This run uses the ASAP7 PDK with modified .lib files. The gates' delay, capacitance and power values were changed, so the results differ from those of the original ASAP7. The other PDK files (.lef, .gds, wire RC) are unchanged.

### src/rtl/lsu.sv
// Load/store unit: runs one word-aligned req/ack data-bus transaction per accepted start,
// steering store lanes, extending load data, and flagging misalignment and bus timeouts.
module lsu #(
  parameter int unsigned TIMEOUT_CYCLES = 255
) (
  input  logic        clock,
  input  logic        reset_n,
  input  logic        start,
  input  logic        mem_wen,
  input  logic [1:0]  mem_size,
  input  logic        is_mem_sign,
  input  logic [3:0]  mem_wbmask,
  input  logic [31:0] addr,
  input  logic [31:0] wdata,
  output logic        busy,
  output logic        done,
  output logic        err,
  output logic [31:0] rdata,
  output logic        bus_req,
  output logic        bus_wen,
  output logic [31:0] bus_addr,
  output logic [3:0]  bus_wstrb,
  output logic [31:0] bus_wdata,
  input  logic        bus_ack,
  input  logic [31:0] bus_rdata
);

  localparam logic [1:0] StIdle = 2'd0;
  localparam logic [1:0] StBus  = 2'd1;
  localparam logic [1:0] StDone = 2'd2;

  // The counter value seen in the last BUS cycle allowed before aborting.
  localparam logic [7:0] CntLast = 8'(TIMEOUT_CYCLES - 1);

  logic [1:0]  state_q, state_d;
  logic [7:0]  cnt_q, cnt_d;
  logic        err_q, err_d;
  logic [31:0] rdata_q, rdata_d;
  logic [31:0] addr_q;
  logic        wen_q;
  logic        sign_q;
  logic [1:0]  size_q;
  logic [3:0]  wstrb_q;
  logic [31:0] wdata_q;

  logic        is_half;
  logic        is_word;
  logic        misaligned;
  logic        bad_mask;
  logic        accept;
  logic [31:0] shifted;
  logic [31:0] load_val;

  // Stores take their access width from the byte mask, loads from mem_size.
  always_comb begin
    is_half    = mem_wen ? (mem_wbmask == 4'b0011) : (mem_size == 2'b01);
    is_word    = mem_wen ? (mem_wbmask == 4'b1111) : mem_size[1];
    misaligned = (is_half & addr[0]) | (is_word & (addr[1:0] != 2'b00));
    bad_mask   = mem_wen & (mem_wbmask != 4'b0001) & (mem_wbmask != 4'b0011) &
                 (mem_wbmask != 4'b1111);
    accept     = (state_q == StIdle) & start & ~misaligned & ~bad_mask;
  end

  always_comb begin
    shifted = bus_rdata >> {addr_q[1:0], 3'b000};
    case (size_q)
      2'b00:   load_val = {{24{sign_q & shifted[7]}}, shifted[7:0]};
      2'b01:   load_val = {{16{sign_q & shifted[15]}}, shifted[15:0]};
      default: load_val = shifted;
    endcase
  end

  always_comb begin
    state_d = state_q;
    cnt_d   = cnt_q;
    err_d   = err_q;
    rdata_d = rdata_q;
    case (state_q)
      StIdle: begin
        if (start) begin
          if (misaligned | bad_mask) begin
            state_d = StDone;
            err_d   = misaligned;
          end else begin
            state_d = StBus;
            cnt_d   = 8'd0;
            err_d   = 1'b0;
          end
        end
      end
      StBus: begin
        if (bus_ack) begin
          state_d = StDone;
          err_d   = 1'b0;
          if (!wen_q) begin
            rdata_d = load_val;
          end
        end else if (cnt_q == CntLast) begin
          state_d = StDone;
          err_d   = 1'b1;
        end else begin
          cnt_d = cnt_q + 8'd1;
        end
      end
      StDone: begin
        state_d = StIdle;
        err_d   = 1'b0;
      end
      default: begin
        state_d = StIdle;
        err_d   = 1'b0;
      end
    endcase
  end

  always_ff @(posedge clock or negedge reset_n) begin
    if (!reset_n) begin
      state_q <= StIdle;
      cnt_q   <= 8'd0;
      err_q   <= 1'b0;
      rdata_q <= 32'd0;
    end else begin
      state_q <= state_d;
      cnt_q   <= cnt_d;
      err_q   <= err_d;
      rdata_q <= rdata_d;
    end
  end

  // Bus-facing request fields are captured once at acceptance and held for the whole access.
  always_ff @(posedge clock or negedge reset_n) begin
    if (!reset_n) begin
      addr_q  <= 32'd0;
      wen_q   <= 1'b0;
      sign_q  <= 1'b0;
      size_q  <= 2'b00;
      wstrb_q <= 4'b0000;
      wdata_q <= 32'd0;
    end else if (accept) begin
      addr_q  <= addr;
      wen_q   <= mem_wen;
      sign_q  <= is_mem_sign;
      size_q  <= mem_size;
      wstrb_q <= mem_wen ? (mem_wbmask << addr[1:0]) : 4'b0000;
      wdata_q <= wdata << {addr[1:0], 3'b000};
    end
  end

  always_comb begin
    busy      = (state_q != StIdle);
    done      = (state_q == StDone);
    err       = err_q;
    rdata     = rdata_q;
    bus_req   = (state_q == StBus);
    bus_wen   = wen_q & (state_q == StBus);
    bus_addr  = {addr_q[31:2], 2'b00};
    bus_wstrb = wstrb_q;
    bus_wdata = wdata_q;
  end

endmodule

### config.mk
export PLATFORM = asap7
export DESIGN_NAME = lsu
export DESIGN_NICKNAME = d
export VERILOG_FILES = /design/src/rtl/lsu.sv
export SDC_FILE = /design/constraint.sdc
export NUM_CORES = 1
export LEC_CHECK = 0
export BUFFER_PORTS_ARGS = -buffer_cell BUFx2_ASAP7_75t_R
export CAP_MARGIN = 20
export CORE_MARGIN = 1
export CORE_UTILIZATION = 50
export CORNER = TC
export CTS_CLUSTER_DIAMETER = 8
export CTS_CLUSTER_SIZE = 30
export DETAILED_ROUTE_END_ITERATION = 8
export HOLD_SLACK_MARGIN = 5.0
export PLACE_DENSITY = 0.84
export SLEW_MARGIN = 40
export SYNTH_ARGS = -nofsm -noshare
export SYNTH_HDL_FRONTEND = slang
export SYNTH_SLANG_ARGS = --single-unit
export TC_NLDM_LIB_FILES = /design/modified/asap7sc7p5t_AO_RVT_TT_nldm_211120.lib /design/modified/asap7sc7p5t_INVBUF_RVT_TT_nldm_220122.lib /design/modified/asap7sc7p5t_OA_RVT_TT_nldm_211120.lib /design/modified/asap7sc7p5t_SIMPLE_RVT_TT_nldm_211120.lib /design/modified/asap7sc7p5t_SEQ_RVT_TT_nldm_220123.lib
### constraint.sdc
# times in ps, capacitances in fF
create_clock -name clock -period 840 [get_ports clock]
set_input_delay 84 -clock clock [delete_from_list [all_inputs] [get_ports clock]]
set_output_delay 84 -clock clock [all_outputs]
set_load 0.5 [all_outputs]
### asap7_excerpts/config.mk
# From asap7/config.mk (excerpt)
# A value set with ?= is a default, which the design's own settings replace.
export DONT_USE_CELLS          = *x1p*_ASAP7* *xp*_ASAP7*
export DONT_USE_CELLS          += SDF* ICG*
export IO_PLACER_H             ?= M4
export IO_PLACER_V             ?= M5
export PLACE_DENSITY ?= 0.60
export MIN_ROUTING_LAYER       ?= M2
export MIN_CLK_ROUTING_LAYER   ?= M4
export MAX_ROUTING_LAYER       ?= M7
### asap7_excerpts/tech.lef
# From asap7/lef/asap7_tech_1x_201209.lef (excerpt)
LAYER M1
  TYPE ROUTING ;
  DIRECTION VERTICAL ;
  PITCH 0.036 ;
  WIDTH 0.018 ;
END M1
LAYER M2
  TYPE ROUTING ;
  DIRECTION HORIZONTAL ;
  WIDTH 0.018 ;
  PITCH 0.045 0.036 ;
END M2
LAYER M3
  TYPE ROUTING ;
  DIRECTION VERTICAL ;
  PITCH 0.036 ;
  WIDTH 0.018 ;
END M3
LAYER M4
  TYPE ROUTING ;
  DIRECTION HORIZONTAL ;
  PITCH 0.048 ;
  WIDTH 0.024 ;
END M4
LAYER M5
  TYPE ROUTING ;
  DIRECTION VERTICAL ;
  PITCH 0.048 ;
  WIDTH 0.024 ;
END M5
LAYER M6
  TYPE ROUTING ;
  DIRECTION HORIZONTAL ;
  PITCH 0.064 ;
  WIDTH 0.032 ;
END M6
LAYER M7
  TYPE ROUTING ;
  DIRECTION VERTICAL ;
  PITCH 0.064 ;
  WIDTH 0.032 ;
  TYPE ROUTING ;
  DIRECTION VERTICAL ;
END M7
# From asap7/lef/asap7sc7p5t_28_R_1x_220121a.lef (excerpt)
SITE asap7sc7p5t
  CLASS CORE ;
  SIZE 0.054 BY 0.270 ;
END asap7sc7p5t
### asap7_excerpts/setRC.tcl
# From asap7/setRC.tcl (excerpt)
# kohm/um and fF/um, for estimates until the routed wires are extracted.
set_layer_rc -layer M2 -resistance 4.62311E-02 -capacitance 1.84542E-01
set_layer_rc -layer M3 -resistance 3.63251E-02 -capacitance 1.53955E-01
set_layer_rc -layer M4 -resistance 2.03083E-02 -capacitance 1.89434E-01
set_layer_rc -layer M5 -resistance 1.93005E-02 -capacitance 1.71593E-01
set_layer_rc -layer M6 -resistance 1.18619E-02 -capacitance 1.76146E-01
set_layer_rc -layer M7 -resistance 1.25311E-02 -capacitance 1.47030E-01
set_wire_rc -signal -resistance 3.23151E-02 -capacitance 1.73323E-01
set_wire_rc -clock -resistance 5.13971E-02 -capacitance 1.44549E-01
### asap7_excerpts/modified/cells.lib
/* Modified .lib (not the original ASAP7 values) */
/* Excerpt of the modified library that the flow read. Cells: for some kinds of gate, the type with
   the most instances after synthesis of run 1. It also covers part of the worst setup path after
   synthesis of run 1. Delay tables are given for some arcs of that path, cut to the rows and
   columns near its slews and loads. Where several tables fit an arc's edges, the slowest sets its
   delay; tables that set no delay on this path are left out. Further tables are examples, with
   their first few index points only. All files have the units and conditions of the first. Other
   cells, attributes and tables are omitted. */
/* /design/modified/asap7sc7p5t_AO_RVT_TT_nldm_211120.lib (modified) */
library (asap7sc7p5t_AO_RVT_TT_nldm_211120) {
  delay_model : table_lookup;
  capacitive_load_unit (1,ff);
  leakage_power_unit : "1pW";
  time_unit : "1ps";
  voltage_unit : "1V";
  nom_voltage : 0.7;
  lu_table_template (delay_template_7x7_x1) {
    variable_1 : input_net_transition;
    variable_2 : total_output_net_capacitance;
  }
  power_lut_template (power_template_7x7_x1) {
    variable_1 : input_transition_time;
    variable_2 : total_output_net_capacitance;
  }
  cell (AO21x1_ASAP7_75t_R) {
    area : 0.08748;
    leakage_power () {
      value : 243.879;
    }
    pin (Y) {
      direction : output;
      function : "(A1 * A2) + (B)";
      internal_power () {
        related_pin : "B";
        when : "(!A1 * !A2)";
        rise_power (power_template_7x7_x1) {
          index_1 ("5, 10");
          index_2 ("0.72, 1.44, 2.88");
          values ( \
            "0.120276, 0.1251, 0.12905", \
            "0.115325, 0.119877, 0.123972" \
          );
        }
      }
    }
    pin (A1) {
      direction : input;
      capacitance : 0.767314;
    }
    pin (A2) {
      direction : input;
      capacitance : 0.786628;
    }
    pin (B) {
      direction : input;
      capacitance : 0.787617;
    }
  }
  cell (AOI221x1_ASAP7_75t_R) {
    area : 0.20412;
    pin (Y) {
      direction : output;
      function : "(!A1 * !B1 * !C) + (!A1 * !B2 * !C) + (!A2 * !B1 * !C) + (!A2 * !B2 * !C)";
      timing () {
        related_pin : "B1";
        timing_sense : negative_unate;
        timing_type : combinational;
        when : "(A1 * !A2 * B2 * !C)";
        cell_fall (delay_template_7x7_x1) {
          index_1 ("20, 40, 80");
          index_2 ("1.44, 2.88");
          values ( \
            "21.7818, 30.1363", \
            "28.0351, 36.6953", \
            "37.0829, 48.2874" \
          );
        }
      }
    }
    pin (A1) {
      direction : input;
      capacitance : 1.21754;
    }
    pin (A2) {
      direction : input;
      capacitance : 1.15294;
    }
    pin (B1) {
      direction : input;
      capacitance : 1.2171;
    }
    pin (B2) {
      direction : input;
      capacitance : 1.16072;
    }
    pin (C) {
      direction : input;
      capacitance : 1.19957;
    }
  }
  cell (AOI22x1_ASAP7_75t_R) {
    area : 0.1458;
    pin (Y) {
      direction : output;
      function : "(!A1 * !B1) + (!A1 * !B2) + (!A2 * !B1) + (!A2 * !B2)";
      timing () {
        related_pin : "B1";
        timing_sense : negative_unate;
        timing_type : combinational;
        when : "(!A1 * A2 * B2)";
        cell_rise (delay_template_7x7_x1) {
          index_1 ("20, 40, 80");
          index_2 ("0.72, 1.44");
          values ( \
            "16.4463, 19.3282", \
            "20.5698, 23.9034", \
            "26.2373, 30.5385" \
          );
        }
      }
    }
    pin (A1) {
      direction : input;
      capacitance : 1.47832;
    }
    pin (A2) {
      direction : input;
      capacitance : 1.66355;
    }
    pin (B1) {
      direction : input;
      capacitance : 1.34889;
    }
    pin (B2) {
      direction : input;
      capacitance : 1.54746;
    }
  }
}
/* /design/modified/asap7sc7p5t_INVBUF_RVT_TT_nldm_220122.lib (modified) */
library (asap7sc7p5t_INVBUF_RVT_TT_nldm_211120) {
  lu_table_template (delay_template_7x7_x1) {
    variable_1 : input_net_transition;
    variable_2 : total_output_net_capacitance;
  }
  cell (BUFx12f_ASAP7_75t_R) {
    area : 0.26244;
    pin (Y) {
      direction : output;
      function : "A";
      timing () {
        related_pin : "A";
        timing_sense : positive_unate;
        timing_type : combinational;
        cell_fall (delay_template_7x7_x1) {
          index_1 ("20, 40, 80");
          index_2 ("11.52, 23.04, 46.08");
          values ( \
            "34.5322, 40.1908, 50.2583", \
            "43.2359, 49.0509, 59.2184", \
            "55.2861, 61.3626, 71.8128" \
          );
        }
      }
    }
    pin (A) {
      direction : input;
      capacitance : 3.49089;
    }
  }
  cell (BUFx2_ASAP7_75t_R) {
    area : 0.0729;
    leakage_power () {
      value : 381.993;
    }
    pin (Y) {
      direction : output;
      function : "A";
    }
    pin (A) {
      direction : input;
      capacitance : 0.796076;
    }
  }
  cell (INVx1_ASAP7_75t_R) {
    area : 0.04374;
    leakage_power () {
      value : 107.945;
    }
    pin (Y) {
      direction : output;
      function : "!A";
    }
    pin (A) {
      direction : input;
      capacitance : 0.892696;
    }
  }
  cell (INVx3_ASAP7_75t_R) {
    area : 0.0729;
    pin (Y) {
      direction : output;
      function : "!A";
      timing () {
        related_pin : "A";
        timing_sense : negative_unate;
        timing_type : combinational;
        cell_rise (delay_template_7x7_x1) {
          index_1 ("40, 80");
          index_2 ("5.76, 11.52");
          values ( \
            "35.2707, 49.0978", \
            "47.895, 67.1028" \
          );
        }
      }
    }
    pin (A) {
      direction : input;
      capacitance : 2.54428;
    }
  }
}
/* /design/modified/asap7sc7p5t_OA_RVT_TT_nldm_211120.lib (modified) */
library (asap7sc7p5t_OA_RVT_TT_nldm_211120) {
  lu_table_template (delay_template_7x7_x1) {
    variable_1 : input_net_transition;
    variable_2 : total_output_net_capacitance;
  }
  cell (OA21x2_ASAP7_75t_R) {
    area : 0.10206;
    leakage_power () {
      value : 421.438;
    }
    pin (Y) {
      direction : output;
      function : "(A1 * B) + (A2 * B)";
    }
    pin (A1) {
      direction : input;
      capacitance : 0.798745;
    }
    pin (A2) {
      direction : input;
      capacitance : 0.842243;
    }
    pin (B) {
      direction : input;
      capacitance : 0.824622;
    }
  }
  cell (OA31x2_ASAP7_75t_R) {
    area : 0.2187;
    pin (Y) {
      direction : output;
      function : "(A1 * B1) + (A2 * B1) + (A3 * B1)";
      timing () {
        related_pin : "A3";
        timing_sense : positive_unate;
        timing_type : combinational;
        cell_fall (delay_template_7x7_x1) {
          index_1 ("10, 20, 40");
          index_2 ("11.52, 23.04");
          values ( \
            "46.6622, 66.6951", \
            "49.6432, 69.6784", \
            "55.2601, 75.3" \
          );
        }
      }
    }
    pin (A1) {
      direction : input;
      capacitance : 1.26973;
    }
    pin (A2) {
      direction : input;
      capacitance : 1.2763;
    }
    pin (A3) {
      direction : input;
      capacitance : 1.53164;
    }
    pin (B1) {
      direction : input;
      capacitance : 0.722592;
    }
  }
}
/* /design/modified/asap7sc7p5t_SIMPLE_RVT_TT_nldm_211120.lib (modified) */
library (asap7sc7p5t_SIMPLE_RVT_TT_nldm_211120) {
  lu_table_template (delay_template_7x7_x1) {
    variable_1 : input_net_transition;
    variable_2 : total_output_net_capacitance;
  }
  power_lut_template (power_template_7x7_x1) {
    variable_1 : input_transition_time;
    variable_2 : total_output_net_capacitance;
  }
  cell (AND2x2_ASAP7_75t_R) {
    area : 0.08748;
    leakage_power () {
      value : 341.512;
    }
    pin (Y) {
      direction : output;
      function : "(A * B)";
      timing () {
        related_pin : "A";
        timing_sense : positive_unate;
        timing_type : combinational;
        cell_rise (delay_template_7x7_x1) {
          index_1 ("40, 80, 160");
          index_2 ("2.88, 5.76");
          values ( \
            "49.0718, 59.2941", \
            "58.1331, 68.4366", \
            "70.0917, 80.5936" \
          );
        }
      }
    }
    pin (A) {
      direction : input;
      capacitance : 0.478493;
    }
    pin (B) {
      direction : input;
      capacitance : 0.521059;
    }
  }
  cell (NAND2x1_ASAP7_75t_R) {
    area : 0.08748;
    leakage_power () {
      value : 160.574;
    }
    pin (Y) {
      direction : output;
      function : "(!A) + (!B)";
      timing () {
        related_pin : "A";
        timing_sense : negative_unate;
        timing_type : combinational;
        cell_rise (delay_template_7x7_x1) {
          index_1 ("5, 10");
          index_2 ("0.72, 1.44");
          values ( \
            "14.8393, 19.0781", \
            "17.2923, 21.6702" \
          );
        }
      }
      internal_power () {
        related_pin : "B";
        rise_power (power_template_7x7_x1) {
          index_1 ("5, 10, 20");
          index_2 ("0.72, 1.44");
          values ( \
            "0.211346, 0.219753", \
            "0.203031, 0.209618", \
            "0.194806, 0.199818" \
          );
        }
      }
    }
    pin (A) {
      direction : input;
      capacitance : 1.20802;
    }
    pin (B) {
      direction : input;
      capacitance : 1.2082;
    }
  }
  cell (NOR2x1_ASAP7_75t_R) {
    area : 0.08748;
    leakage_power () {
      value : 145.251;
    }
    pin (Y) {
      direction : output;
      function : "(!A * !B)";
      timing () {
        related_pin : "A";
        timing_sense : negative_unate;
        timing_type : combinational;
        cell_rise (delay_template_7x7_x1) {
          index_1 ("5, 10");
          index_2 ("0.72, 1.44");
          values ( \
            "13.5794, 17.6844", \
            "15.7793, 19.9168" \
          );
        }
      }
    }
    pin (A) {
      direction : input;
      capacitance : 1.07146;
    }
    pin (B) {
      direction : input;
      capacitance : 1.08838;
    }
  }
  cell (OR2x2_ASAP7_75t_R) {
    area : 0.08748;
    leakage_power () {
      value : 226.781;
    }
    pin (Y) {
      direction : output;
      function : "(A) + (B)";
      timing () {
        related_pin : "A";
        timing_sense : positive_unate;
        timing_type : combinational;
        cell_rise (delay_template_7x7_x1) {
          index_1 ("5, 10, 20");
          index_2 ("1.44, 2.88");
          values ( \
            "20.9329, 24.7499", \
            "22.9289, 26.7639", \
            "26.7387, 30.5241" \
          );
        }
      }
    }
    pin (A) {
      direction : input;
      capacitance : 0.50165;
    }
    pin (B) {
      direction : input;
      capacitance : 0.515556;
    }
  }
  cell (TIEHIx1_ASAP7_75t_R) {
    area : 0.04374;
    leakage_power () {
      value : 2.02548;
    }
    pin (H) {
      direction : output;
      function : "1";
    }
  }
}
/* /design/modified/asap7sc7p5t_SEQ_RVT_TT_nldm_220123.lib (modified) */
library (asap7sc7p5t_SEQ_RVT_TT_nldm_220123) {
  lu_table_template (delay_template_7x7) {
    variable_1 : input_net_transition;
    variable_2 : total_output_net_capacitance;
  }
  power_lut_template (passive_power_template_7x1) {
    variable_1 : input_transition_time;
  }
  cell (DFFASRHQNx1_ASAP7_75t_R) {
    area : 0.37908;
    leakage_power () {
      value : 470.345;
    }
    pin (QN) {
      direction : output;
      function : "IQN";
      timing () {
        related_pin : "CLK";
        timing_sense : non_unate;
        timing_type : rising_edge;
        cell_fall (delay_template_7x7) {
          index_1 ("5, 10");
          index_2 ("5.76, 11.52, 23.04");
          values ( \
            "99.1937, 125.78, 173.476", \
            "101.321, 127.913, 175.603" \
          );
        }
      }
    }
    pin (CLK) {
      direction : input;
      capacitance : 0.486044;
      internal_power () {
        when : "(!D * !RESETN * !SETN * !QN)";
        rise_power (passive_power_template_7x1) {
          index_1 ("5, 10");
          values ( \
            "0.18958, 0.187517" \
          );
        }
      }
    }
    pin (D) {
      direction : input;
      capacitance : 0.589763;
    }
    pin (RESETN) {
      direction : input;
      capacitance : 0.776779;
    }
    pin (SETN) {
      direction : input;
      capacitance : 1.13342;
    }
    ff (IQN,IQNN) {
      clear : "!SETN";
      clocked_on : "CLK";
      next_state : "!D";
      preset : "!RESETN";
    }
  }
}
# results with the modified .lib
### Word level (Yosys, flattened, before mapping)

Cells that the tools add are included.

| storage, ports and cells | value |
|---|---|
| output and inout bits | 105 |
| logic and storage cells | 72 |
| register bits after elaboration | 115 |

| cells by class | value |
|---|---|
| equality and inequality tests | 15 |
| bitwise logic cells | 16 |
| shift-type cells | 3 |
| muxes and demuxes | 19 |
| add/subtract/negate cells | 1 |
| reduce and logical (&&, ||, !) cells | 8 |

Operators by type and width:

| operator | count |
|---|---|
| $pmux 32 s2 | 1 |
| $mux 8 | 4 |
| $shl 32x5->32 | 1 |
| $shr 32x5->32 | 1 |
| $pmux 8 s2 | 1 |
| $and 1x1->1 | 11 |
| $add 8x1->8 const B | 1 |
| $eq 8x8->1 const B | 1 |
| $mux 2 | 4 |
| $ne 2x2->1 const B | 4 |
| $eq 2x1->1 const B | 3 |
| $mux 1 | 6 |
| $reduce_bool 2->1 | 3 |
| $reduce_and 5->1 | 1 |
| $eq 4x2->1 const B | 1 |
| $eq 4x4->1 const B | 1 |
| $logic_not 2->1 | 2 |
| $mux 4 | 1 |
| $ne 4x1->1 const B | 1 |
| $ne 4x2->1 const B | 1 |
| $ne 4x4->1 const B | 1 |
| $pmux 2 s2 | 1 |
| $shl 4x2->4 | 1 |
| $ne 3x1->1 const B | 1 |
| other kinds (6) | 9 |

### Depth between registers and ports, before layout

Gate-level depths: netlist of run 1.

| logic depth | value |
|---|---|
| depth in word-level cells | 8 |
| depth in mapped cells | 8 |
| depth with buffers taken out | 6 |

### Least setup slack after synthesis of run 1

Ideal clock, no wire load.

| timing path | value |
|---|---|
| path kind | register to register |
| start point | reg addr_q[0] |
| end point | reg rdata_q[21] (netlist: rdata[21]) |
| arrival | 364.9 ps |
| required time | 806.9 ps |
| slack | 442.1 ps |
| clock period less this slack | 397.9 ps |
| stages on the path, launching flop included | 7 |
| buffers on the path | 1 |
| cells stage by stage | DFFASRHQNx1 INVx3 AND2x2 AOI221x1 OA31x2 BUFx12f AOI22x1 |

| between the ends | value |
|---|---|
| cells in the longest elaborated chain, start to end | 3 |
| elaborated cells on any way between the ends | 4 |
| those cells by class | 1 x shift; 1 x mux; 2 x bitwise |

RTL lines:

| element | line | source |
|---|---|---|
| start, declared | 39 | `logic [31:0] addr_q;` |
| start signal, assigned | 140 | `addr_q <= addr;` |
| $shr 32x5->32 (*) | 65 | `shifted = bus_rdata >> {addr_q[1:0], 3'b000};` |
| $and 1x1->1, on equally long branches | 68, 67 |  |
| $pmux 32 s2 (*) | 66 | `case (size_q)` |
| end signal, assigned | 126 | `rdata_q <= rdata_d;` |
| end, declared | 38 | `logic [31:0] rdata_q, rdata_d;` |

Every way passes the cells marked *; elsewhere a longest branch is shown, timed or not.
A chain may end at the register's enable or synchronous reset.

### Worst setup path after layout of run 1

| timing path | value |
|---|---|
| start point | reg state_q[0] |
| end point | out bus_req |

| between the ends | value |
|---|---|
| cells in the longest elaborated chain, start to end | 1 |

RTL lines:

| element | line | source |
|---|---|---|
| start, declared | 35 | `logic [1:0] state_q, state_d;` |
| start signal, assigned | 118 | `state_q <= StIdle;` |
| start signal, assigned | 123 | `state_q <= state_d;` |
| $eq 2x1->1 | 154 | `bus_req = (state_q == StBus);` |
| end, declared | 19 | `output logic bus_req,` |

No other way between the ends.

### Use of the excerpt's cells after synthesis of run 1

Instances and area:

| cell type | count | area of all instances (um2) |
|---|---|---|
| INVx1 | 118 | 5.161 |
| DFFASRHQNx1 | 115 | 43.594 |
| AO21x1 | 91 | 7.961 |
| NAND2x1 | 75 | 6.561 |
| AND2x2 | 64 | 5.599 |
| OA21x2 | 53 | 5.409 |
| BUFx2 | 53 | 3.864 |
| AOI22x1 | 25 | 3.645 |
| OR2x2 | 12 | 1.050 |
| NOR2x1 | 7 | 0.612 |
| BUFx12f | 2 | 0.525 |
| AOI221x1 | 2 | 0.408 |
| INVx3 | 2 | 0.146 |
| OA31x2 | 1 | 0.219 |
| TIEHIx1 | 1 | 0.044 |
| other types (21) | 135 | 15.207 |
| total | 756 | 100.004 |

### Slew, load and delay along the worst setup path after synthesis of run 1

Ideal clock, no wire load.

| launch | value |
|---|---|
| path kind | register to register |
| launch clock arrival | 0.0 ps |

Arc by arc:

| cell type | pins | edges | slew at the input (ps) | fanout | load capacitance (fF) | arc delay (ps) |
|---|---|---|---|---|---|---|
| DFFASRHQNx1 | CLK->QN | rise->fall | 0.0 | 9 | 7.03 | 102.9 |
| INVx3 | A->Y | fall->rise | 79.1 | 9 | 6.46 | 49.9 |
| AND2x2 | A->Y | rise->rise | 58.3 | 9 | 5.65 | 63.1 |
| AOI221x1 | B1->Y | rise->fall | 49.2 | 1 | 1.53 | 30.7 |
| OA31x2 | A3->Y | fall->fall | 38.1 | 7 | 11.77 | 55.2 |
| BUFx12f | A->Y | fall->fall | 48.8 | 10 | 13.48 | 46.9 |
| AOI22x1 | B1->Y | fall->rise | 21.3 | 1 | 0.59 | 16.2 |

| at the end point | value |
|---|---|
| arrival | 364.9 ps |
| required time | 806.9 ps |
| slack | 442.1 ps |

# results with the modified .lib
==> results of run 1 <==
state kept, by name, indices dropped and copies added, names as in the netlist:
register   cells
bus_wdata     32
err            1
sign_q         1
size_q         2
wen_q          1
state_q        2
addr_q        32
cnt_q          8
bus_wstrb      4
rdata         32
stage by stage:
step	instances	util
6_report	1278	0.671
5_1_grt	1278	0.671
4_1_cts	1268	0.665
3_5_place_dp	1126	0.599
3_3_place_gp	1114	0.592
2_1_floorplan	871	-
kinds of logic (layout without fill, tap and decap cells):
| logic type | count (synthesis) | after routing | synth area share |
|---|---|---|---|
| buf+inv | 198 | 501 | 0.123 |
| simple gates | 200 | 200 | 0.178 |
| flops | 115 | 115 | 0.436 |
| other cells | 2 | 117 | 0.000875 |
| compound gates | 241 | 241 | 0.262 |
layer usage:
metal | routed length (um) | vias to the layer above | track usage
M2 | 844 | 4402 | 0.250
M6 | 0 | 0 | 0
M3 | 1180 | 624 | 0.226
M5 | 144 | 0 | 0.0453
M1 | - | 3128 | -
M4 | 265 | 144 | 0.0309
M7 | 0 | - | 0
Yosys cell counts (all sizes together) (5+ instances only):
cell type	instances
AND2	64
AND3	27
AO21	91
AO22	8
AOI21	33
AOI22	25
BUF	77
DFFASRHQN	115
INV	121
NAND2	75
NOR2	7
OA21	53
OA211	14
OAI21	7
OR2	12
OR4	5
worst max-delay path, delay by kind of cell, from the launching register on:
kind | cells | cell delay [ps]
AND/OR/NAND/NOR | 1 | 42
buffers and inverters | 3 | 146
flip-flops | 1 | 142
where the power goes:
part / switching [mW] / internal, mW
registers: 0.0821 / 0.196
clock network: 0.0771 / 0.0811
logic: 0.223 / 0.193
total: 0.382 / 0.470
worst max-delay path by stage:
stage,cells past startpoint,slack (ps),endpoint,from
floorplan,6,442,rdata[21]$_DFFE_PN0P_,addr_q[0]$_DFFE_PN0P_
global placement,7,259,bus_wdata[1]$_DFFE_PN0P_,addr[0]
detailed placement,9,257,bus_wdata[1]$_DFFE_PN0P_,addr[0]
CTS,4,273,bus_req,state_q[0]$_DFFE_PN0P_
global route,4,260,bus_req,state_q[0]$_DFFE_PN0P_
finish,4,276,bus_req,state_q[0]$_DFFE_PN0P_
layout make-up:
| cell class | count | area [um^2] |
|---|---|---|
| Clock buffer | 29 | 4.86 |
| Sequential cell | 115 | 43.6 |
| Tap cell | 104 | 3.03 |
| Tie cell | 117 | 5.12 |
| Inverter | 121 | 5.47 |
| Multi-Input combinational cell | 441 | 44.0 |
| Timing Repair Buffer | 349 | 26.5 |
| Fill cell | 1025 | 65.1 |
| Clock inverter | 2 | 0.146 |
what timing repair did:
item	4_1_cts	5_1_grt
hold buffers	111	4
setup buffers	0	0
endpoints found under the hold margin	145	16
==> impl_results.md, run 1 <==
* Outcome: finished clean
* Crit path arrival time at 480 ps
* Clock Skews at 9.46 ps
* First-pass GRT wire length at 3820 um
* P per Cell Area at 6420 nW/um^2
* RSZ-0062 raised after global routing: no
* Setup_tns at 0 ps
* Crit Path Max Fanout at 10
* Design Area, Final at 133 um^2
* Synthesis-stage register bit count at 115
* Site Rows at 52
* Critical path endpoint category: output port
* Yosys top cell by area: DFFASRHQNx1
* Max incr delay on CP at approximately 140 ps
* Synth Flop Type: DFFASRHQNx1
* Achievable Freq at 1770 MHz
* Number of global-route vias before repair at 7,798
* Cell variety after synth at 36
* CTS Buffer Depth at 2
* Design Power at 0.852 mW
* Diode count at 0
* Data required time of the critical path at 756 ps
* Starting DRT DRC Count at 178
* Crit path max-delay cell type: DFFASRHQNx1
* WL/cell at 1.90 um
* Worst-Margin Slew at 180 ps
* Grt total ovfl at 0
* HP Class: in -> reg
* Period Utilization, post-route at 0.671
* Ys Warns at 1
* Via density at 6.49
* Worst r2r path cells at 7
* Relative slew slack at 0.436
* Clock-pin slew on the worst setup and hold paths at roughly 23 ps
* Async S/R FF share, synth at 1.00
* Full die area at 261 um^2
* Routability Congestion at ~0.56
* Mapped Area at 100 um^2
* CTS tree: done
* Most common cell after layout, fill and taps aside: BUFx2
* Clk root buf: BUFx4
* Flop2flop setup slack at 282 ps
* DIE WIDTH at 16.1 um
* Share of cells above drive strength 1 at 0.457
* Post-synth top area share at 0.436
* CTS Buf Count at 17
* Area after DPL at 118 um^2
* Sink Count at 115
* Max-cap violations at 0
* Final hold viol count at 0
* Worst hold stages at 4
* Initial DRT Pass Iterations at 4
* Worst slack, placed at 257 ps
* CP startpoint kind: flip-flop
* Overall routing resource usage at 0.112
* Min-delay src: addr[5]
* Post-Route WL at roughly 2400 um
* CP Class: reg -> out
* P_leak at between 200 and 250 nW
* IO Pins at 213
* Hold EP: addr_q[5]$_DFFE_PN0P_
* Min Hold Slack at 9.01 ps
* ANT nets after route at 0
* Worst Slack Setup Final at 276 ps
* Layout area overhead at 32.7%
* Slew Viols, Final at 0
* Syn Area/Cell at 0.132 um^2
* Final Critical Period at approximately 560 ps
* Top post-synthesis cells by area: DFFASRHQNx1 (44%), AO21x1 (8.0%), NAND2x1 (6.6%)
* DR DRC count at 0
* Detailed Place HPWL at between 1500 and 2000 um
* Core area at 198 um^2
* H-tree levels at 4
* Net count, final at 1,270
* I/O Buffers at 210
* FF-to-FF Start: state_q[0]$_DFFE_PN0P_
* DR vias at 8,298
* Setup-failing EPs final at 0
* Worst-path cell chain: INVx5 -> NAND2x1 -> INVx1 -> BUFx2
* Critical R2R Capture: addr_q[29]$_DFFE_PN0P_
* VDD IR max at 0.00232 V
* Cell count after synthesis at 756
* Worst-Skew Late Latency at 147 ps
* Die Ht at 16.1 um
* Seq/Total Area, Yosys at 0.436
* Commonest cells after routing, fill and taps aside: BUFx2 (325), INVx1 (115), DFFASRHQNx1 (115), TIEHIx1 (115), AO21x1 (91)
* Initial core utilization at 0.505
* Largest net degree at the start of global routing at 63
Note: power is estimated with default switching activity, not from simulation.
==> inputs of run 2 (changes only) <==
CORE_UTILIZATION = 49   (was 50)
PLACE_DENSITY = 0.86   (was 0.84)
clock period = 490 ps   (was 840 ps; I/O delays follow)
# results with the modified .lib
==> impl_results.md, run 2 (synthesized netlist as in run 1, its figures left out) <==
* Worst Setup SP: state_q[0]$_DFFE_PN0P_
* RSZ-0062 raised after global routing: yes
* Number of global-route vias before repair at 8,843 (+13%)
* Final Critical Period at between 400 and 500 ps
* Area after DPL at 119 um^2 (+0.63%)
* Final hold viol count at 0 (unchanged)
* Worst-Skew Late Latency at 147 ps (about the same)
* IO Pins at 213 (unchanged)
* Slew Viols, Final at 0 (unchanged)
* Crit path arrival time at 609 ps (+129 ps)
* Flop2flop setup slack at 3 ps (-279 ps)
* Site Rows at 52 (unchanged)
* Max-cap violations at 0 (unchanged)
* Full die area at 265 um^2 (+1.8%)
* Design Area, Final at 145 um^2 (+9.0%)
* Initial core utilization at 0.500 (-0.00574)
* First-pass GRT wire length at 4310 um (+13%)
* Most common cell after layout, fill and taps aside: BUFx2
* Relative slew slack at 0.478 (+0.0418)
* Critical path endpoint category: flip-flop
* Die Ht at 16.3 um (+0.89%)
* H-tree levels at 4 (unchanged)
* Data required time of the critical path at 612 ps (-144 ps)
* Layout area overhead at 44.7%
* Overall routing resource usage at 0.126 (+0.0136)
* P per Cell Area at 10,700 nW/um^2 (+66%)
* Achievable Freq at 2050 MHz
* Commonest cells after routing, fill and taps aside: BUFx2 (477), INVx1 (115), DFFASRHQNx1 (115), TIEHIx1 (115), AO21x1 (91)
* WL/cell at 1.98 um (+4.0%)
* HP Class: in -> reg
* Worst hold stages at 6 (+2)
* Clock-pin slew on the worst setup and hold paths at 26 ps (+3 ps)
* Min-delay src: wdata[4]
* Starting DRT DRC Count at 219 (+23%)
* Grt total ovfl at 0 (unchanged)
* CTS Buffer Depth at 2 (unchanged)
* Share of cells above drive strength 1 at 0.521 (+0.0645)
* Post-Route WL at 2840 um (+17%)
* Period Utilization, post-route at 0.995
* ANT nets after route at 0 (unchanged)
* Critical R2R Capture: addr_q[26]$_DFFE_PN0P_
* Initial DRT Pass Iterations at 4 (unchanged)
* Crit Path Max Fanout at 29 (+19)
* Routability Congestion at 0.558 (-0.25%)
* Core area at 200 um^2 (+1.1%)
* FF-to-FF Start: state_q[0]$_DFFE_PN0P_
* Net count, final at 1,427 (+12%)
* CTS Buf Count at 17 (unchanged)
* Outcome: finished clean
* Setup-failing EPs final at 0 (unchanged)
* CTS tree: done
* Diode count at 0 (unchanged)
* Via density at 6.48 (-0.25%)
* P_leak at 253 nW (+17%)
* CP startpoint kind: flip-flop
* Worst-Margin Slew at 167 ps (-13.4 ps)
* Final core utilization at 0.723 (+0.0523)
* CP Class: reg -> reg
* Clock Skews at 9.53 ps (+0.0709 ps)
* Largest net degree at the start of global routing at 34 (-46%)
* DIE WIDTH at 16.3 um (+0.89%)
* Setup_tns at 0 ps (unchanged)
* Hold EP: bus_wdata[4]$_DFFE_PN0P_
* I/O Buffers at 210 (unchanged)
* DR DRC count at 0 (unchanged)
* Clk root buf: BUFx4
* Worst r2r path cells at 9 (+2)
* Detailed Place HPWL at 1770 um (+0.46%)
* DR vias at 9,301 (+12%)
* VDD IR max at 0.00334 V (+44%)
* Sink Count at 115 (unchanged)
[run 2: cell types whose count changed in the layout (fill, tap and decap cells not counted), sizes merged]
cell	delta
INV	+4
BUF	+154
[run 2: power by group]
part           switching, mW  internal [mW]  total, mW  leakage (nW)
combinational          0.418          0.364      0.782           199
clock                  0.140          0.142      0.282          20.3
sequential             0.141          0.337      0.478          33.9
[run 2: critical path: stages (launching register included)]
cell and delay (ps):
DFFASRHQNx1 115, BUFx3 52, BUFx3 32, NAND3x1 16, AO221x1 36, AO211x2 40
BUFx10 56, NAND2x1 39, OA21x2 30, BUFx2 27
[run 2: what timing repair did]
action                     in CTS  in global routing
gates resized for setup         0                  3
hold endpoints to repair      201                 24
setup buffers                   6                  0
setup endpoints to repair       2                 13
hold buffers                  234                 33
[run 2: per-stage QoR]
| stage | power, mW | cells | hold slack (ps) | worst slack [ps] |
|---|---|---|---|---|
| 4_1_cts | 1.52 | 1401 | -23.9 | 3.05 |
| 3_3_place_gp | 1.16 | 1127 | 73.2 | 72.4 |
| 5_1_grt | 1.60 | 1436 | 4.65 | -2.94 |
| 2_1_floorplan | 1.02 | 871 | 23.0 | 92.1 |
| 3_5_place_dp | 1.18 | 1129 | 58.8 | 69.6 |
| 6_report | 1.54 | 1436 | 10.0 | 2.59 |
[run 2: worst max-delay path by stage]
| stage | slack [ps] | end |
|---|---|---|
| CTS | 3 | bus_req |
| global route | -3 | bus_wdata[7]$_DFFE_PN0P_ |
| global placement | 72 | bus_wdata[14]$_DFFE_PN0P_ |
| detailed placement | 70 | bus_wdata[8]$_DFFE_PN0P_ |
| finish | 3 | addr_q[26]$_DFFE_PN0P_ |
| floorplan | 92 | rdata[21]$_DFFE_PN0P_ |
[run 2: cell type report]
class	instances	area, um^2
Clock buffer	26	4.72
Clock inverter	6	0.437
Fill cell	869	55.4
Sequential cell	115	43.6
Inverter	121	5.45
Tie cell	117	5.12
Multi-Input combinational cell	441	44.0
Tap cell	104	3.03
Timing Repair Buffer	506	38.4
[run 2: layer usage]
| layer | GRT usage | wire (um) | vias up | part of all wire |
|---|---|---|---|---|
| M3 | 0.268 | 1480 | 813 | 0.52 |
| M6 | 0 | 0 | 0 | 0 |
| M7 | 0 | 0 | - | 0 |
| M1 | - | - | 3443 | - |
| M2 | 0.263 | 861 | 4878 | 0.30 |
| M5 | 0.0507 | 159 | 0 | 0.056 |
| M4 | 0.0323 | 344 | 167 | 0.12 |
